This run uses the IHP SG13G2 PDK with a modified .lib file. The gates' delay, capacitance and power values were changed, so the results differ from those of the original IHP SG13G2. The other PDK files (.lef, .gds, wire RC) are unchanged.

File: config.mk
export PLATFORM = ihp-sg13g2
export DESIGN_NAME = pc_select_ctrl
export DESIGN_NICKNAME = d
export VERILOG_FILES = /design/src/rtl/pc_sel_pkg.sv /design/src/rtl/branch_pending_ctr.sv /design/src/rtl/pc_select_ctrl.sv
export SDC_FILE = /design/constraint.sdc
export NUM_CORES = 1
export LEC_CHECK = 0
export ABC_AREA = 1
export BUFFER_PORTS_ARGS = -buffer_cell sg13g2_buf_2
export CORE_AREA = 25 25 88 91
export DETAILED_ROUTE_END_ITERATION = 7
export DIE_AREA = 0 0 113 116
export LIB_FILES = /design/modified/sg13g2_stdcell_typ_1p20V_25C.lib
export SYNTH_ARGS = -nofsm -noshare
export SYNTH_HDL_FRONTEND = slang
export SYNTH_SLANG_ARGS = --single-unit
File: constraint.sdc
create_clock -name clk -period 2.5 [get_ports clk]
set_input_delay 0.375 -clock clk [delete_from_list [all_inputs] [get_ports clk]]
set_output_delay 0.375 -clock clk [all_outputs]
set_load 0.01 [all_outputs]
File: src/rtl/pc_sel_pkg.sv
// Shared encodings for the fetch-stage next-PC selector: mux select codes,
// branch opcode field values and the recovery FSM state type.
package pc_sel_pkg;

  localparam logic [1:0] SEL_SEQ    = 2'b00;
  localparam logic [1:0] SEL_PRED   = 2'b01;
  localparam logic [1:0] SEL_DIRECT = 2'b10;
  localparam logic [1:0] SEL_RS     = 2'b11;

  localparam logic [1:0] BR_NONE = 2'b00;
  localparam logic [1:0] BR_JAL  = 2'b01;
  localparam logic [1:0] BR_JR   = 2'b10;
  localparam logic [1:0] BR_J    = 2'b11;

  typedef enum logic {
    ST_IDLE    = 1'b0,
    ST_RECOVER = 1'b1
  } pc_sel_state_t;

endpackage

File: src/rtl/branch_pending_ctr.sv
// Saturating up/down counter of unresolved predicted branches, with a
// synchronous clear that overrides both count directions.
module branch_pending_ctr #(
  parameter int MAX = 4,
  parameter int W   = $clog2(MAX + 1)
) (
  input  logic         clk,
  input  logic         rst,
  input  logic         inc,
  input  logic         dec,
  input  logic         clr,
  output logic [W-1:0] cnt
);

  logic inc_ok;
  logic dec_ok;

  // Guards keep the count inside [0, MAX] even if a caller misbehaves.
  assign inc_ok = inc && (cnt != W'(MAX));
  assign dec_ok = dec && (cnt != '0);

  always_ff @(posedge clk or posedge rst) begin
    if (rst) begin
      cnt <= '0;
    end else if (clr) begin
      cnt <= '0;
    end else if (inc_ok && !dec_ok) begin
      cnt <= cnt + W'(1);
    end else if (dec_ok && !inc_ok) begin
      cnt <= cnt - W'(1);
    end
  end

endmodule

File: src/rtl/pc_select_ctrl.sv
// Next-PC source selector for fetch: picks PC+4 / predicted / direct / RS
// redirect, bounds in-flight predicted branches and holds PC+4 after rollback.
module pc_select_ctrl
  import pc_sel_pkg::*;
#(
  parameter int TAG_W          = 5,
  parameter int MAX_PENDING    = 4,
  parameter int RECOVER_CYCLES = 1,
  parameter int CNT_W          = $clog2(MAX_PENDING + 1)
) (
  input  logic             clk,
  input  logic             rst,
  input  logic             branch_issue,
  input  logic [1:0]       branch_op,
  input  logic [TAG_W-1:0] qj,
  input  logic [TAG_W-1:0] qk,
  input  logic             rollback,
  input  logic             resolve,
  output logic [1:0]       sel,
  output logic             stall,
  output logic [CNT_W-1:0] pending_cnt,
  output logic             recover_busy
);

  localparam int RC_W_RAW = $clog2(RECOVER_CYCLES + 1);
  localparam int RC_W     = (RC_W_RAW < 2) ? 2 : RC_W_RAW;
  localparam int RC_LOAD  = (RECOVER_CYCLES > 0) ? RECOVER_CYCLES - 1 : 0;

  pc_sel_state_t    state;
  pc_sel_state_t    state_nxt;
  logic [RC_W-1:0]  rc;
  logic [RC_W-1:0]  rc_nxt;

  logic is_br;
  logic dep;
  logic full;
  logic cnt_inc;
  logic cnt_dec;

  assign is_br = branch_issue || (branch_op != BR_NONE);
  assign dep   = (qj != '0) || (qk != '0);
  assign full  = (pending_cnt == CNT_W'(MAX_PENDING));

  // Select priority: reset, redirect, recovery window, then branch kind.
  always_comb begin
    sel   = SEL_SEQ;
    stall = 1'b0;
    if (rst) begin
      sel = SEL_SEQ;
    end else if (rollback) begin
      sel = SEL_RS;
    end else if (state == ST_RECOVER) begin
      sel = SEL_SEQ;
    end else if (!is_br) begin
      sel = SEL_SEQ;
    end else if (dep && full) begin
      sel   = SEL_SEQ;
      stall = 1'b1;
    end else if (dep) begin
      sel = SEL_PRED;
    end else begin
      sel = SEL_DIRECT;
    end
  end

  always_comb begin
    state_nxt = state;
    rc_nxt    = rc;
    case (state)
      ST_IDLE: begin
        if (rollback && (RECOVER_CYCLES > 0)) begin
          state_nxt = ST_RECOVER;
          rc_nxt    = RC_W'(RC_LOAD);
        end
      end
      ST_RECOVER: begin
        // A fresh rollback restarts the whole window.
        if (rollback) begin
          rc_nxt = RC_W'(RC_LOAD);
        end else if (rc == '0) begin
          state_nxt = ST_IDLE;
        end else begin
          rc_nxt = rc - RC_W'(1);
        end
      end
      default: begin
        state_nxt = ST_IDLE;
        rc_nxt    = '0;
      end
    endcase
  end

  always_ff @(posedge clk or posedge rst) begin
    if (rst) begin
      state        <= ST_IDLE;
      rc           <= '0;
      recover_busy <= 1'b0;
    end else begin
      state        <= state_nxt;
      rc           <= rc_nxt;
      recover_busy <= (state_nxt == ST_RECOVER);
    end
  end

  assign cnt_inc = (sel == SEL_PRED);
  assign cnt_dec = resolve && (pending_cnt != '0);

  branch_pending_ctr #(
    .MAX (MAX_PENDING),
    .W   (CNT_W)
  ) u_pending (
    .clk (clk),
    .rst (rst),
    .inc (cnt_inc),
    .dec (cnt_dec),
    .clr (rollback),
    .cnt (pending_cnt)
  );

endmodule

File: ihp-sg13g2_excerpts/config.mk
# From ihp-sg13g2/config.mk (excerpt)
# A value set with ?= is a default, which the design's own settings replace.
export DONT_USE_CELLS += \
sg13g2_lgcp_1 \
sg13g2_sighold \
sg13g2_slgcp_1 \
sg13g2_dfrbp_2
export IO_PLACER_V ?= Metal2
export IO_PLACER_H ?= Metal3
export MIN_ROUTING_LAYER    ?= Metal2
export MAX_ROUTING_LAYER    ?= Metal5
File: ihp-sg13g2_excerpts/tech.lef
# From ihp-sg13g2/lef/sg13g2_tech.lef (excerpt)
LAYER Metal2
  TYPE ROUTING ;
  DIRECTION VERTICAL ;
  PITCH 0.48 ;
  WIDTH 0.20 ;
END Metal2
LAYER Metal3
  TYPE ROUTING ;
  DIRECTION HORIZONTAL ;
  PITCH 0.42 ;
  WIDTH 0.20 ;
END Metal3
LAYER Metal4
  TYPE ROUTING ;
  DIRECTION VERTICAL ;
  PITCH 0.48 ;
  WIDTH 0.20 ;
END Metal4
LAYER Metal5
  TYPE ROUTING ;
  DIRECTION HORIZONTAL ;
  PITCH 0.42 ;
  WIDTH 0.20 ;
END Metal5
# From ihp-sg13g2/lef/sg13g2_stdcell.lef (excerpt)
SITE CoreSite
  CLASS CORE ;
  SIZE 0.48 BY 3.78 ;
END CoreSite
File: ihp-sg13g2_excerpts/setRC.tcl
# From ihp-sg13g2/setRC.tcl (excerpt)
# kohm/um and pF/um, for estimates until the routed wires are extracted.
set_layer_rc -layer Metal2 -resistance 2.53519E-03 -capacitance 1.69121E-04
set_layer_rc -layer Metal3 -resistance 1.54329E-03 -capacitance 1.82832E-04
set_layer_rc -layer Metal4 -resistance 6.31424E-04 -capacitance 1.66454E-04
set_layer_rc -layer Metal5 -resistance 6.84051E-04 -capacitance 8.57431E-05
set_wire_rc -signal -resistance 2.07259E-03 -capacitance 1.73072E-04
set_wire_rc -clock -resistance 2.48603E-03 -capacitance 1.44812E-04
File: ihp-sg13g2_excerpts/modified/cells.lib
/* modified .lib: these are not the original PDK's values */
/* An excerpt, not the whole library; the values are the modified ones that the flow read. It holds,
   for a selection of cell families, the type with the most instances after synthesis (run 1). It
   also covers part of the worst setup path after synthesis (run 1). Delay tables are given for some
   arcs of that path, cut to the rows and columns near its slews and loads. Of an arc's conditions,
   only those that set its delay on the path are kept. The other tables are samples, cut to their
   first index points. Other cells, attributes and tables are omitted. */
/* /design/modified/sg13g2_stdcell_typ_1p20V_25C.lib (modified) */
library (sg13g2_stdcell_typ_1p20V_25C) {
  delay_model : table_lookup;
  capacitive_load_unit (1,pf);
  leakage_power_unit : "1pW";
  time_unit : "1ns";
  voltage_unit : "1V";
  nom_voltage : 1.2;
  power_lut_template (POWER_7x7ds1) {
    variable_1 : input_transition_time;
    variable_2 : total_output_net_capacitance;
  }
  lu_table_template (TIMING_DELAY_7x7ds1) {
    variable_1 : input_net_transition;
    variable_2 : total_output_net_capacitance;
  }
  power_lut_template (passive_POWER_7x1ds1) {
    variable_1 : input_transition_time;
  }
  cell (sg13g2_a21o_1) {
    area : 12.7008;
    pin (X) {
      direction : "output";
      function : "((A1*A2)+B1)";
      timing () {
        related_pin : "B1";
        timing_sense : positive_unate;
        timing_type : combinational;
        when : "(A1 * !A2)";
        cell_rise (TIMING_DELAY_7x7ds1) {
          index_1 ("0.0186, 0.0966");
          index_2 ("0.001, 0.0234");
          values ( \
            "0.034381, 0.0774683", \
            "0.0565166, 0.100618" \
          );
        }
      }
    }
    pin (A1) {
      direction : "input";
      capacitance : 0.00323392;
    }
    pin (A2) {
      direction : "input";
      capacitance : 0.00334073;
    }
    pin (B1) {
      direction : "input";
      capacitance : 0.00313164;
    }
  }
  cell (sg13g2_a21oi_1) {
    area : 9.072;
    cell_leakage_power : 85.8578;
    pin (Y) {
      direction : "output";
      function : "!((A1*A2)+B1)";
    }
    pin (A1) {
      direction : "input";
      capacitance : 0.00358656;
    }
    pin (A2) {
      direction : "input";
      capacitance : 0.00362889;
    }
    pin (B1) {
      direction : "input";
      capacitance : 0.00342517;
    }
  }
  cell (sg13g2_and2_2) {
    area : 10.8864;
    pin (X) {
      direction : "output";
      function : "(A*B)";
      timing () {
        related_pin : "B";
        timing_sense : positive_unate;
        timing_type : combinational;
        cell_rise (TIMING_DELAY_7x7ds1) {
          index_1 ("0.0186, 0.0966, 0.174");
          index_2 ("0.001, 0.0468");
          values ( \
            "0.061331, 0.116595", \
            "0.0851901, 0.140955", \
            "0.102672, 0.159683" \
          );
        }
      }
    }
    pin (A) {
      direction : "input";
      capacitance : 0.0035541;
    }
    pin (B) {
      direction : "input";
      capacitance : 0.00357451;
    }
  }
  cell (sg13g2_and3_1) {
    area : 12.7008;
    cell_leakage_power : 96.7969;
    pin (X) {
      direction : "output";
      function : "(A*B*C)";
    }
    pin (A) {
      direction : "input";
      capacitance : 0.00355001;
    }
    pin (B) {
      direction : "input";
      capacitance : 0.00352017;
    }
    pin (C) {
      direction : "input";
      capacitance : 0.00353147;
    }
  }
  cell (sg13g2_and3_2) {
    area : 12.7008;
    pin (X) {
      direction : "output";
      function : "(A*B*C)";
      timing () {
        related_pin : "A";
        timing_sense : positive_unate;
        timing_type : combinational;
        cell_rise (TIMING_DELAY_7x7ds1) {
          index_1 ("0.0186, 0.0966");
          index_2 ("0.001, 0.0468, 0.078");
          values ( \
            "0.0795619, 0.142454, 0.174953", \
            "0.104147, 0.167512, 0.199776" \
          );
        }
      }
    }
    pin (A) {
      direction : "input";
      capacitance : 0.00357624;
    }
    pin (B) {
      direction : "input";
      capacitance : 0.00353354;
    }
    pin (C) {
      direction : "input";
      capacitance : 0.00353898;
    }
  }
  cell (sg13g2_buf_16) {
    area : 45.36;
    cell_leakage_power : 1399.24;
    pin (X) {
      direction : "output";
      function : "A";
      timing () {
        related_pin : "A";
        timing_sense : positive_unate;
        timing_type : combinational;
        cell_fall (TIMING_DELAY_7x7ds1) {
          index_1 ("0.0186, 0.0966");
          index_2 ("0.001, 0.3744, 0.624");
          values ( \
            "0.0410299, 0.084214, 0.107453", \
            "0.065102, 0.109127, 0.132309" \
          );
        }
      }
    }
    pin (A) {
      direction : "input";
      capacitance : 0.0180729;
    }
  }
  cell (sg13g2_dfrbpq_1) {
    area : 48.9888;
    cell_leakage_power : 387.992;
    pin (Q) {
      direction : "output";
      function : "IQ";
      timing () {
        related_pin : "CLK";
        timing_sense : non_unate;
        timing_type : rising_edge;
        cell_rise (TIMING_DELAY_7x7ds1) {
          index_1 ("0.0186, 0.0966");
          index_2 ("0.001, 0.0234, 0.039");
          values ( \
            "0.118797, 0.168383, 0.201303", \
            "0.147351, 0.197374, 0.230382" \
          );
        }
      }
    }
    pin (CLK) {
      direction : "input";
      capacitance : 0.00271429;
      internal_power () {
        rise_power (passive_POWER_7x1ds1) {
          index_1 ("0.0186, 0.0966, 0.174");
          values ( \
            "0.00872697, 0.0084218, 0.00844265" \
          );
        }
      }
    }
    pin (D) {
      direction : "input";
      capacitance : 0.00139123;
    }
    pin (RESET_B) {
      direction : "input";
      capacitance : 0.00498493;
    }
    ff (IQ,IQN) {
      clear : "RESET_B'";
      clocked_on : "CLK";
      next_state : "D";
    }
  }
  cell (sg13g2_inv_1) {
    area : 5.4432;
    cell_leakage_power : 66.7834;
    pin (Y) {
      direction : "output";
      function : "!(A)";
      timing () {
        related_pin : "A";
        timing_sense : negative_unate;
        timing_type : combinational;
        cell_rise (TIMING_DELAY_7x7ds1) {
          index_1 ("0.0186, 0.0966");
          index_2 ("0.001, 0.0234");
          values ( \
            "0.0228268, 0.0942356", \
            "0.0442151, 0.141391" \
          );
        }
      }
      internal_power () {
        related_pin : "A";
        rise_power (POWER_7x7ds1) {
          index_1 ("0.0186, 0.0966, 0.174");
          index_2 ("0.001, 0.0234, 0.039");
          values ( \
            "0.000895838, 0.00115199, 0.00114847", \
            "0.000895573, 0.0010094, 0.00105463", \
            "0.00100383, 0.000976538, 0.00100386" \
          );
        }
      }
    }
    pin (A) {
      direction : "input";
      capacitance : 0.00306817;
    }
  }
  cell (sg13g2_mux2_1) {
    area : 18.144;
    cell_leakage_power : 182.291;
    pin (X) {
      direction : "output";
      function : "(!S*A0)+(S*A1)";
      timing () {
        related_pin : "A0";
        timing_sense : positive_unate;
        timing_type : combinational;
        cell_rise (TIMING_DELAY_7x7ds1) {
          index_1 ("0.0186, 0.0966, 0.174");
          index_2 ("0.001, 0.0234");
          values ( \
            "0.0505456, 0.0957274", \
            "0.0732667, 0.118661", \
            "0.0887282, 0.134694" \
          );
        }
      }
    }
    pin (A0) {
      direction : "input";
      capacitance : 0.00266933;
    }
    pin (A1) {
      direction : "input";
      capacitance : 0.00276923;
    }
    pin (S) {
      direction : "input";
      capacitance : 0.0048483;
    }
  }
  cell (sg13g2_nand2_2) {
    area : 10.8864;
    cell_leakage_power : 93.1451;
    pin (Y) {
      direction : "output";
      function : "!(A*B)";
      timing () {
        related_pin : "A";
        timing_sense : negative_unate;
        timing_type : combinational;
        cell_rise (TIMING_DELAY_7x7ds1) {
          index_1 ("0.0186, 0.0966, 0.174");
          index_2 ("0.001, 0.0468");
          values ( \
            "0.0218759, 0.0927616", \
            "0.0416999, 0.138407", \
            "0.0512785, 0.17437" \
          );
        }
      }
    }
    pin (A) {
      direction : "input";
      capacitance : 0.00581528;
    }
    pin (B) {
      direction : "input";
      capacitance : 0.00594166;
    }
  }
  cell (sg13g2_nor2_1) {
    area : 7.2576;
    cell_leakage_power : 72.1434;
    pin (Y) {
      direction : "output";
      function : "!(A+B)";
      internal_power () {
        related_pin : "B";
        rise_power (POWER_7x7ds1) {
          index_1 ("0.0186, 0.0966, 0.174");
          index_2 ("0.001, 0.0234, 0.039");
          values ( \
            "0.00214703, 0.00254861, 0.00255102", \
            "0.00206685, 0.00230515, 0.00233929", \
            "0.00221496, 0.00228389, 0.00230219" \
          );
        }
      }
    }
    pin (A) {
      direction : "input";
      capacitance : 0.00428736;
    }
    pin (B) {
      direction : "input";
      capacitance : 0.00411587;
    }
  }
  cell (sg13g2_nor3_2) {
    area : 16.3296;
    pin (Y) {
      direction : "output";
      function : "!(A+B+C)";
      timing () {
        related_pin : "B";
        timing_sense : negative_unate;
        timing_type : combinational;
        cell_rise (TIMING_DELAY_7x7ds1) {
          index_1 ("0.0186, 0.0966, 0.174");
          index_2 ("0.001, 0.0468");
          values ( \
            "0.0582278, 0.242455", \
            "0.0803192, 0.268639", \
            "0.0934245, 0.292208" \
          );
        }
      }
    }
    pin (A) {
      direction : "input";
      capacitance : 0.00812116;
    }
    pin (B) {
      direction : "input";
      capacitance : 0.00811004;
    }
    pin (C) {
      direction : "input";
      capacitance : 0.00785631;
    }
  }
  cell (sg13g2_xnor2_1) {
    area : 14.5152;
    cell_leakage_power : 132.442;
    pin (Y) {
      direction : "output";
      function : "!(A^B)";
      timing () {
        related_pin : "A";
        timing_sense : non_unate;
        timing_type : combinational;
        cell_rise (TIMING_DELAY_7x7ds1) {
          index_1 ("0.0186, 0.0966, 0.174");
          index_2 ("0.001, 0.0234");
          values ( \
            "0.0543961, 0.186415", \
            "0.0819378, 0.218583", \
            "0.0990472, 0.246367" \
          );
        }
      }
    }
    pin (A) {
      direction : "input";
      capacitance : 0.0059591;
    }
    pin (B) {
      direction : "input";
      capacitance : 0.00539361;
    }
  }
}
Results with the modified .lib:
[Word level (Yosys, flattened, before mapping)]
Index checks and enable logic that the tools add are counted.
Cells by class
  eq/ne operators: 5
  bitwise operators: 1
  reductions and logical operators: 17
  add/sub/neg operators: 3
  muxes and demuxes: 22
Operators by type and width (number)
  2-bit two-way mux: 9
  5-bit nonzero test: 2
  3-bit two-way mux: 3
  1-bit two-way mux: 8
  1-bit logical AND: 6
  3-bit != test (second input constant): 2
  3-bit nonzero test: 2
  2-bit case mux with 2 select lines: 1
  3-bit by 1-bit adder with 3-bit output (second input constant): 1
  3-bit == test (second input constant): 1
  3-bit by 1-bit subtractor with 3-bit output (second input constant): 1
  2-bit by 1-bit == test with 1-bit output (second input constant): 1
  1-bit zero test: 2
  2-bit zero test: 1
  1-bit logical OR: 2
  2-bit != test (second input constant): 1
  1-bit case mux with 2 select lines: 1
  2-bit AND reduction: 1
  2-bit nonzero test: 1
  2-bit by 1-bit subtractor with 2-bit output (second input constant): 1
  1-bit NOT: 1
Word-level totals
  input port bits: 17
  flip-flop bits (word level): 6
  output and inout port bits: 7

[Longest topological paths before layout]
Gate-level depths: netlist (run 1).
  depth after elaboration: 15
  mapped depth: 10
  mapped depth without buffers: 10

[Hierarchy]
From an unflattened synthesis (run 1), not the netlist that was laid out.
Second synthesis, totals
  cell total of the unflattened synthesis: 73
  area, all modules: 905.3 um2
Modules (own cells, without submodules)
  pc_select_ctrl: instances 1, cells each 39, area an instance 477.1 um2, seq. area each 147.0 um2
  branch_pending_ctr: instances 1, cells each 34, area an instance 428.2 um2, seq. area each 147.0 um2

[Worst setup path before layout (run 1)]
OpenSTA, ideal clock, no wires.
  path type: input-to-output
  from: input rollback
  to: output sel[0]
  setup slack: 1367 ps
  path buffers: 1
  data arrival time: 758 ps
  required time: 2125 ps
  stages on the path: 5
  cell sequence: buf_16 nor3_2 and3_2 and2_2 a21o_1
On the way
  cells in the longest elaborated chain, start to end: 2
Ends and longest elaborated chain
  from (decl): RTL line pc_select_ctrl.sv:17  | input logic rollback,
  2-bit two-way mux: RTL line pc_select_ctrl.sv:50  | end else if (rollback) begin
  2-bit two-way mux: RTL line pc_select_ctrl.sv:48  | if (rst) begin
  to (decl): RTL line pc_select_ctrl.sv:19  | output logic [1:0] sel,
No other way between the ends.

[Final worst setup path (run 1)]
  from: input qk[0]
  to: output sel[0]
On the way
  cells in the longest elaborated chain, start to end: 8
  elaborated cells between the ends (all ways): 9
  those cells by class: 6 x mux; 3 x reduce/logical
Ends and longest elaborated chain
  from (decl): RTL line pc_select_ctrl.sv:16  | input logic [TAG_W-1:0] qk,
  5-bit nonzero test (*): RTL line pc_select_ctrl.sv:41  | assign dep = (qj != '0) || (qk != '0);
  1-bit logical OR (*): RTL line pc_select_ctrl.sv:41
  2-bit two-way mux or 1-bit logical AND (tied branches): RTL line pc_select_ctrl.sv:59, pc_select_ctrl.sv:56
  2-bit two-way mux (*): RTL line pc_select_ctrl.sv:56  | end else if (dep && full) begin
  2-bit two-way mux (*): RTL line pc_select_ctrl.sv:54  | end else if (!is_br) begin
  2-bit two-way mux (*): RTL line pc_select_ctrl.sv:52  | end else if (state == ST_RECOVER) begin
  2-bit two-way mux (*): RTL line pc_select_ctrl.sv:50
  2-bit two-way mux (*): RTL line pc_select_ctrl.sv:48
Mark *: on every way between the ends. The rest lies on a longest branch, timed or not.

[The excerpt's cells in the synthesized netlist (run 1)]
Cells by type
  inv_1: number 15, total area 81.6 um2
  nor2_1: number 11, total area 79.8 um2
  a21oi_1: number 8, total area 72.6 um2
  dfrbpq_1: number 6, total area 293.9 um2
  nand2_2: number 4, total area 43.5 um2
  and3_1: number 3, total area 38.1 um2
  a21o_1: number 2, total area 25.4 um2
  buf_16: number 1, total area 45.4 um2
  mux2_1: number 1, total area 18.1 um2
  nor3_2: number 1, total area 16.3 um2
  xnor2_1: number 1, total area 14.5 um2
  and3_2: number 1, total area 12.7 um2
  and2_2: number 1, total area 10.9 um2
  other types (10): number 18, total area 168.7 um2
  total: number 73, total area 921.6 um2

[Cell delays on the worst setup path before layout (run 1)]
OpenSTA, ideal clock, no wires.
Launch
  path type: input-to-output
  input arrival: 0.3750 ns
Arc by arc
  buf_16: arc A -> X, edges fall -> fall, input slew 0.0000 ns, load 0.0423 pF, cell delay 0.0400 ns
  nor3_2: arc B -> Y, edges fall -> rise, input slew 0.0151 ns, load 0.0066 pF, cell delay 0.0798 ns
  and3_2: arc A -> X, edges rise -> rise, input slew 0.0719 ns, load 0.0143 pF, cell delay 0.1147 ns
  and2_2: arc B -> X, edges rise -> rise, input slew 0.0398 ns, load 0.0198 pF, cell delay 0.0905 ns
  a21o_1: arc B1 -> X, edges rise -> rise, input slew 0.0414 ns, load 0.0100 pF, cell delay 0.0583 ns
End of the path
  data arrival time: 0.7584 ns
  required time: 2.1250 ns
  setup slack: 1.3666 ns

Results with the modified .lib:
==> flow_summary_export.csv, run 1 <==
group,metric,value,unit
cells_and_area,antenna_cells,0,
critical_path,crit_fanout,5,
hold_path,worst_hold_path.num_cells,2,
route,drt_iter0_drc,17,
cells_and_area,design_area,1119,um^2
sta,drv_fanout,0,
grt,antenna_found_initial,0,
critical_path,crit_family,"simple AND/OR/NAND/NOR gates",
sta,worst_slew_pin_slew,230.4,ps
synthesis,syn_inst,73,
route,via_per_inst,4.838,
sta,finClkSkew,1.942,ps
cells_and_area,final_cell_mix,"26 x buf_2, 15 x inv_1, 11 x nor2_1",
sta,slew_headroom,90.81,%
cells_and_area,final_core_util,27.92,%
route,wl_metal3,1062,um
place,portBuffers,23,
grt,grt_max_degree,9,
power_and_ir_drop,power_density,245.7,nW/um^2
synthesis,yosysSeqAreaShare,31.89,%
critical_path,cpPeakStageDelay,90,ps
synthesis,synthMuxAreaShare,1.969,%
job,cap_viol_max_count,0,
synthesis,synth_cell_types,23,
grt,grt_pass1_vias,536,
critical_path,reg2reg_depth,9,
place,dp_hpwl,1802,um
critical_path,crit_required,2120,ps
critical_path,cp_num_cells,7,
synthesis,synth_comb_area_leader,"simple AND/OR/NAND/NOR gates",
sta,setup_viol,0,
critical_path,rrSetupSlack,1610,ps
route,ant_nets,0,
route,metal4_length,0,um
synthesis,synthXorXnorAreaFrac,1.575,%
floorplanning,core-area,4010,um^2
clock_network,clock-root-buffer,"buf_2",
clock_network,cts_resized,0,
clock_network,clk_pin_slew_worst_paths,20,ps
hold_path,hp-class,"reg -> reg",
synthesis,synthSimpleGateAreaFrac,33.47,%
clock_network,clk_latency,90,ps
synthesis,synth-compound-area-share,14.56,%
place,place_ws,1264,ps
route,post_drt_wl_per_cell,21.18,um
grt,grt_overflow,0,
clock_network,post-cts-setup-buffers,0,
critical_path,crit_path_end_kind,"output pin",
synthesis,synth.area.top_cells,"dfrbpq_1 32%, inv_1 8.9%, nor2_1 8.7%, a21oi_1 7.9%, buf_16 4.9%",
synthesis,ys_seq_elements,6,
sta,timing.fmax,0.8143,GHz
critical_path,critPathSlowestCell,"and3_1",
floorplanning,n_tap_cell,0,
floorplanning,die_x,113,um
synthesis,yosys.area.top_type,"dfrbpq_1",
place,place.gp.congestion,0.5472,
power_and_ir_drop,leakagePower,100.7,nW
synthesis,ys.warnings.count,1,
cells_and_area,area_growth,21.46,%
sta,tns,0,ps
cells_and_area,nFillCells,303,
route,wl_metal2,1035,um
cells_and_area,layout_commonest_cell,"buf_2",
power_and_ir_drop,ir_drop,0.5232,mV
outcome,outcome,"finished, final reports clean",
sta,slew_violations,0,
route,dr.pass1.iters,4,
cells_and_area,drive_gt1_share,39.39,%
critical_path,start_kind,"primary input",
clock_network,cts-buffers-inserted,3,
floorplanning,die_h,116,um
sta,fin_crit,1228,ps
synthesis,synth_top_area_share,31.89,%
synthesis,syn_nets,90,
floorplanning,die_area,13110,um^2
sta,setup_ws,1272,ps
power_and_ir_drop,total_power,275.1,uW
floorplanning,start_util,22.99,%
grt,grt_usage,2.372,%
place,dpl_cell_area,1092,um^2
floorplanning,rows,17,
sta,post-route-period-util,49.12,%
synthesis,syn-mean-instance-area,12.63,um^2
grt,grt_pass1_wl,3405,um
route,wirelength,2097,um
floorplanning,io_pins,24,
clock_network,clk_path_buf_depth,2,
critical_path,cp_common_cell,"buf_2",
route,vias,479,
synthesis,syn-cell-area,921.7,um^2
clock_network,cts_tree,"built",
sta,rsz0062_at_grt,"no",
route,route.detailed.drc,0,
clock_network,hold_buffers,0,
sta,finalHoldViolCount,0,
clock_network,htreeDepth,1,
critical_path,critPathKind,"in -> out",
clock_network,clock-sinks,6,
critical_path,crit_buf_inv,2,
cells_and_area,nNetsFinal,118,
critical_path,worstPathCellList,"buf_2 -> nor2_1 -> and3_1 -> nand2_2 -> and2_2 -> a21o_1 -> buf_2",
critical_path,arrival,850,ps
synth_stat cells:
cell	n
nor3_2	1
a21oi_2	1
nand2_1	3
nand3_1	1
mux2_1	1
nor3_1	3
a22oi_1	2
nor2b_1	1
dfrbpq_1	6
nand2_2	4
and3_2	1
nor2_1	11
inv_1	15
and2_1	2
inv_4	1
nor2_2	2
a21o_1	2
a21oi_1	8
inv_2	2
buf_16	1
and2_2	1
and3_1	3
xnor2_1	1
tightest hold or removal path: stages, from the launching register on:
cell and delay, ps:
dfrbpq_1 130, a22oi_1 40, inv_1 30
area by class of cell:
cell class	instances	area (um^2)	area share, %
clock buffer	3	27.22	2.431
multi-input combinational	48	475.4	42.46
sequential	6	293.9	26.26
inverter	18	107.1	9.562
timing repair buffer	24	215.9	19.29
per-layer routing:
metal / track usage, % / part of all wire [%]
Metal2: 5.204 / 49
Metal3: 4.339 / 51
Metal5: 0 / 0
Metal4: 0 / 0
worst paths after layout:
check                                        end        startpoint
worst max register to register  u_pending.cnt[0]  u_pending.cnt[1]
worst min-delay path                       rc[0]             rc[1]
max in group asynchronous                  rc[1]               rst
min in group asynchronous       u_pending.cnt[2]               rst
worst max-delay path                      sel[0]             qk[0]
worst min register to register             rc[0]             rc[1]
cell families (layout without fill, tap and decap cells):
family / Yosys count / in the layout
multiplexers: 1 / 1
AND/OR/NAND/NOR: 33 / 33
buffers and inverters: 19 / 45
flip-flops: 6 / 6
XOR/XNOR: 1 / 1
AO/OA/AOI/OAI: 13 / 13
registers in the layout (all words and copies together) (netlist names):
register / count
u_pending.cnt: 3
rc: 2
state: 1
per-stage QoR:
step / instances / hold slack, ps
4_1_cts: 99 / 238.6
2_1_floorplan: 73 / 216.9
3_5_place_dp: 96 / 233.4
5_1_grt: 99 / 262.9
3_3_place_gp: 96 / 226.1
6_report: 99 / 235.4
power breakdown:
group	switching, mW	internal, mW
Sequential	0.0125	0.121
Clock	0.0212	0.0149
Combinational	0.0700	0.0352
Note: power is estimated with default switching activity, not from simulation.
==> inputs of run 2 (changes only) <==
==> constraint.sdc (replaced) <==
create_clock -name clk -period 1 [get_ports clk]
set_input_delay 0.15 -clock clk [delete_from_list [all_inputs] [get_ports clk]]
set_output_delay 0.15 -clock clk [all_outputs]
set_load 0.01 [all_outputs]
Results with the modified .lib:
==> flow_summary_export.csv, run 2 (same netlist as run 1, synthesis figures left out) <==
group,metric,value,unit
floorplanning,io_pins,24,
sta,setup_ws,116.5,ps
cells_and_area,multi_input_area,475.4,um^2
floorplanning,start_util,22.99,%
cells_and_area,antenna_cells,0,
hold_path,hp-class,"reg -> reg",
floorplanning,n_tap_cell,0,
clock_network,cts_resized,0,
floorplanning,core-area,4010,um^2
power_and_ir_drop,leakagePower,101.0,nW
grt,grt_pass1_wl,3456,um
route,metal4_length,6,um
cells_and_area,design_area,1127,um^2
sta,tns,0,ps
route,drt_iter0_drc,26,
floorplanning,die_area,13110,um^2
clock_network,cts-buffers-inserted,3,
cells_and_area,drive_gt1_share,39.00,%
route,via_per_inst,4.890,
power_and_ir_drop,ir_drop,1.647,mV
route,highest_layer,"Metal4",
route,post_drt_wl_per_cell,21.53,um
clock_network,htreeDepth,1,
cells_and_area,final_cell_mix,"26 x buf_2, 15 x inv_1, 11 x nor2_1",
cells_and_area,regMostFlops,"u_pending.cnt",
sta,finClkSkew,1.333,ps
place,dpl_cell_area,1100,um^2
clock_network,clock-root-buffer,"buf_2",
clock_network,hold_buffers,0,
critical_path,arrival,890,ps
critical_path,crit_path_end_kind,"flip-flop",
sta,timing.fmax,1.132,GHz
clock_network,clk_pin_slew_worst_paths,20,ps
grt,antenna_found_initial,0,
floorplanning,die_x,113,um
route,dr.pass1.iters,4,
critical_path,crit_required,1010,ps
place,place.gp.congestion,0.5540,
clock_network,post-cts-setup-buffers,0,
cells_and_area,layout_commonest_cell,"buf_2",
place,place_ws,98.05,ps
sta,setup_viol,0,
cells_and_area,nNetsFinal,119,
clock_network,cts_tree,"built",
grt,grt_pass1_vias,543,
critical_path,start_kind,"flip-flop",
critical_path,crit_fanout,5,
grt,grt_usage,2.427,%
cells_and_area,nFillCells,299,
cells_and_area,largest_register_ffs,3,
sta,finalHoldViolCount,0,
cells_and_area,seq_area,293.9,um^2
power_and_ir_drop,power_density,613.4,nW/um^2
route,ant_nets,0,
critical_path,critPathKind,"reg -> reg",
power_and_ir_drop,total_power,691.2,uW
cells_and_area,reg_top3,"u_pending.cnt: 3 flops, rc: 2 flops, state: 1 flops",
place,dp_hpwl,1906,um
place,portBuffers,23,
cells_and_area,area_growth,22.24,%
grt,grt_overflow,0,
route,route.detailed.drc,0,
clock_network,clk_latency,90,ps
route,vias,489,
route,wl_metal2,1047,um
sta,slew_violations,0,
floorplanning,die_h,116,um
route,wl_metal3,1098,um
route,wirelength,2153,um
sta,slew_headroom,94.50,%
clock_network,clock-sinks,6,
sta,worst_slew_pin_slew,137.9,ps
outcome,outcome,"finished, final reports clean",
job,cap_viol_max_count,0,
sta,fin_crit,883.5,ps
grt,grt_max_degree,9,
sta,rsz0062_at_grt,"no",
clock_network,clk_path_buf_depth,2,
sta,post-route-period-util,88.35,%
floorplanning,rows,17,
sta,drv_fanout,0,
[run 2: per-stage QoR]
step | util [%] | hold slack (ps) | std cells
after global routing | 28.10 | 251.5 | 100
after global placement | 27.42 | 231.2 | 97
after floorplan | - | 216.9 | 73
final | 28.10 | 238.3 | 100
after CTS | 28.10 | 240.8 | 100
after detailed placement | 27.42 | 235.8 | 97
[run 2: layout make-up]
cell class	count	area share [%]
Sequential cell	6	26.09
Timing Repair Buffer	25	19.81
Clock buffer	3	2.415
Multi-Input combinational cell	48	42.19
Inverter	18	9.501
[run 2: worst paths after layout]
kind	from	endpoint	slack, ps	cells after the start
max	u_pending.cnt[0]	u_pending.cnt[1]	120	10
min	rc[1]	rc[0]	240	2
max reg2reg	u_pending.cnt[0]	u_pending.cnt[1]	120	10
min reg2reg	rc[1]	rc[0]	240	2
max in group asynchronous	rst	state	610	3
min in group asynchronous	rst	u_pending.cnt[2]	380	3
[run 2: report_power, final]
group	internal (mW)	total, mW	switching [mW]
registers	0.303	0.335	0.0315
logic	0.0884	0.267	0.178
clock network	0.0372	0.0897	0.0525
[run 2: metal layers]
metal	GRT usage (%)	vias to the layer above
Metal4	0	0
Metal1	-	286
Metal5	0	-
Metal2	5.626	199
Metal3	4.199	4
[run 2: worst max-delay path, cell delays in order (launching register included)]
cell	delay [ps]
dfrbpq_1	150
nor2_2	110
nand2_2	80
and3_2	90
and2_2	80
nand2_2	40
nand2_2	70
inv_2	50
nor2_2	40
a21oi_2	50
inv_2	30
==> inputs of run 3 (changes only) <==
--- a/config.mk
+++ b/config.mk
@@ -11,6 +11,7 @@
 export DETAILED_ROUTE_END_ITERATION = 7
 export DIE_AREA = 0 0 113 116
 export LIB_FILES = /design/modified/sg13g2_stdcell_typ_1p20V_25C.lib
+export PLACE_DENSITY_LB_ADDON = 0.12
 export SYNTH_ARGS = -nofsm -noshare
 export SYNTH_HDL_FRONTEND = slang
 export SYNTH_SLANG_ARGS = --single-unit
Results with the modified .lib:
==> flow_summary_export.csv, run 3 (same netlist as run 1, synthesis figures left out) <==
group,metric,value,unit
outcome,outcome,"finished, final reports clean",
sta,slew_headroom,94.18,%
cells_and_area,layout_commonest_cell,"buf_2",
sta,whs,229.0,ps
cells_and_area,drive_gt1_share,39.00,%
clock_network,clk_path_buf_depth,2,
floorplanning,die_h,116,um
cells_and_area,area_growth,22.24,%
grt,grt_overflow,0,
place,portBuffers,23,
route,drt_iter0_drc,19,
cells_and_area,reg_top3,"u_pending.cnt: 3 flops, rc: 2 flops, state: 1 flops",
critical_path,r2r_end,"u_pending.cnt[0]",
clock_network,clk_latency,90,ps
floorplanning,io_pins,24,
power_and_ir_drop,leakagePower,101.5,nW
route,vias,466,
sta,finalHoldViolCount,0,
sta,slew_violations,0,
sta,finClkSkew,1.341,ps
critical_path,critPathCapture,"u_pending.cnt[0]",
sta,worst_slew_pin_slew,146.0,ps
place,place_ws,106.4,ps
sta,tns,0,ps
sta,post-route-period-util,89.12,%
sta,timing.fmax,1.122,GHz
critical_path,reg2reg_depth,9,
clock_network,cts-buffers-inserted,3,
clock_network,hold_buffers,0,
place,dp_hpwl,1807,um
grt,grt_usage,2.301,%
sta,drv_fanout,0,
power_and_ir_drop,total_power,685.4,uW
cells_and_area,final_core_util,28.10,%
floorplanning,n_tap_cell,0,
critical_path,crit_start,"u_pending.cnt[1]",
grt,grt_pass1_vias,522,
place,dpl_cell_area,1100,um^2
clock_network,clock-root-buffer,"buf_2",
grt,grt_max_degree,9,
sta,rsz0062_at_grt,"no",
clock_network,post-cts-setup-buffers,0,
critical_path,critPathKind,"reg -> reg",
route,via_per_inst,4.660,
power_and_ir_drop,ir_drop,1.159,mV
floorplanning,die_x,113,um
route,ant_nets,0,
floorplanning,core-area,4010,um^2
power_and_ir_drop,power_density,608.3,nW/um^2
grt,grt_pass1_wl,3160,um
cells_and_area,regMostFlops,"u_pending.cnt",
place,placed_cells,97,
cells_and_area,nNetsFinal,119,
cells_and_area,largest_register_ffs,3,
floorplanning,rows,17,
clock_network,clk_pin_slew_worst_paths,20,ps
route,dr.pass1.iters,3,
route,route.detailed.drc,0,
critical_path,crit_path_end_kind,"flip-flop",
clock_network,cts_tree,"built",
critical_path,crit_required,1000,ps
place,place.gp.congestion,0.5484,
critical_path,arrival,890,ps
floorplanning,die_area,13110,um^2
sta,setup_viol,0,
grt,antenna_found_initial,0,
critical_path,start_kind,"flip-flop",
floorplanning,start_util,22.99,%
cells_and_area,antenna_cells,0,
critical_path,crit_fanout,5,
cells_and_area,final_cell_mix,"26 x buf_2, 15 x inv_1, 11 x nor2_1",
cells_and_area,design_area,1127,um^2
clock_network,cts_resized,0,
critical_path,reg2reg_from,"u_pending.cnt[1]",
clock_network,htreeDepth,1,
clock_network,clock-sinks,6,
sta,setup_ws,108.8,ps
critical_path,rrSetupSlack,110,ps
job,cap_viol_max_count,0,
route,wirelength,2067,um
cells_and_area,layoutNonFillerInstCount,100,
route,post_drt_wl_per_cell,20.67,um
sta,fin_crit,891.2,ps
hold_path,hp-class,"reg -> reg",
[run 3: cell counts in the layout (fill, tap and decap cells not counted)]
Identical to the previous run, type by type.
[run 3: critical path, stage by stage (launching register included)]
cell and delay [ps]:
dfrbpq_1 150, nor2_2 120, nand2_2 90, and3_2 90, and2_2 80, nand2_2 40, nand2_2 80, inv_2 50
nor2_2 40, mux2_1 70
[run 3: report_power, final]
group	switching (mW)	internal [mW]	total (mW)
Sequential	0.0293	0.303	0.333
Combinational	0.178	0.0884	0.267
Clock	0.0488	0.0371	0.0860
Total	0.257	0.429	0.685
[run 3: worst min path at each step]
stage           from     to  slack [ps]  cells past startpoint
6_report       rc[1]  rc[0]         230                      2
5_1_grt        rc[1]  rc[0]         230                      2
4_1_cts        rc[1]  rc[0]         230                      2
3_5_place_dp   rc[1]  rc[0]         220                      2
3_3_place_gp   rc[1]  rc[0]         230                      2
2_1_floorplan  rc[1]  rc[0]         220                      2
[run 3: final cells by class]
type                       count  area [um^2]
fill                         291         2883
multi-input combinational     48        475.4
sequential                     6        293.9
timing repair buffer          25        223.2
inverter                      18        107.1
clock buffer                   3        27.22
[run 3: metal layers]
| metal | share of wire, % | routed length, um | GRT usage [%] | vias up |
|---|---|---|---|---|
| Metal1 | - | - | - | 288 |
| Metal2 | 46 | 950 | 4.501 | 178 |
| Metal3 | 54 | 1116 | 4.647 | 0 |
| Metal4 | 0 | 0 | 0 | 0 |
| Metal5 | 0 | 0 | 0 | - |
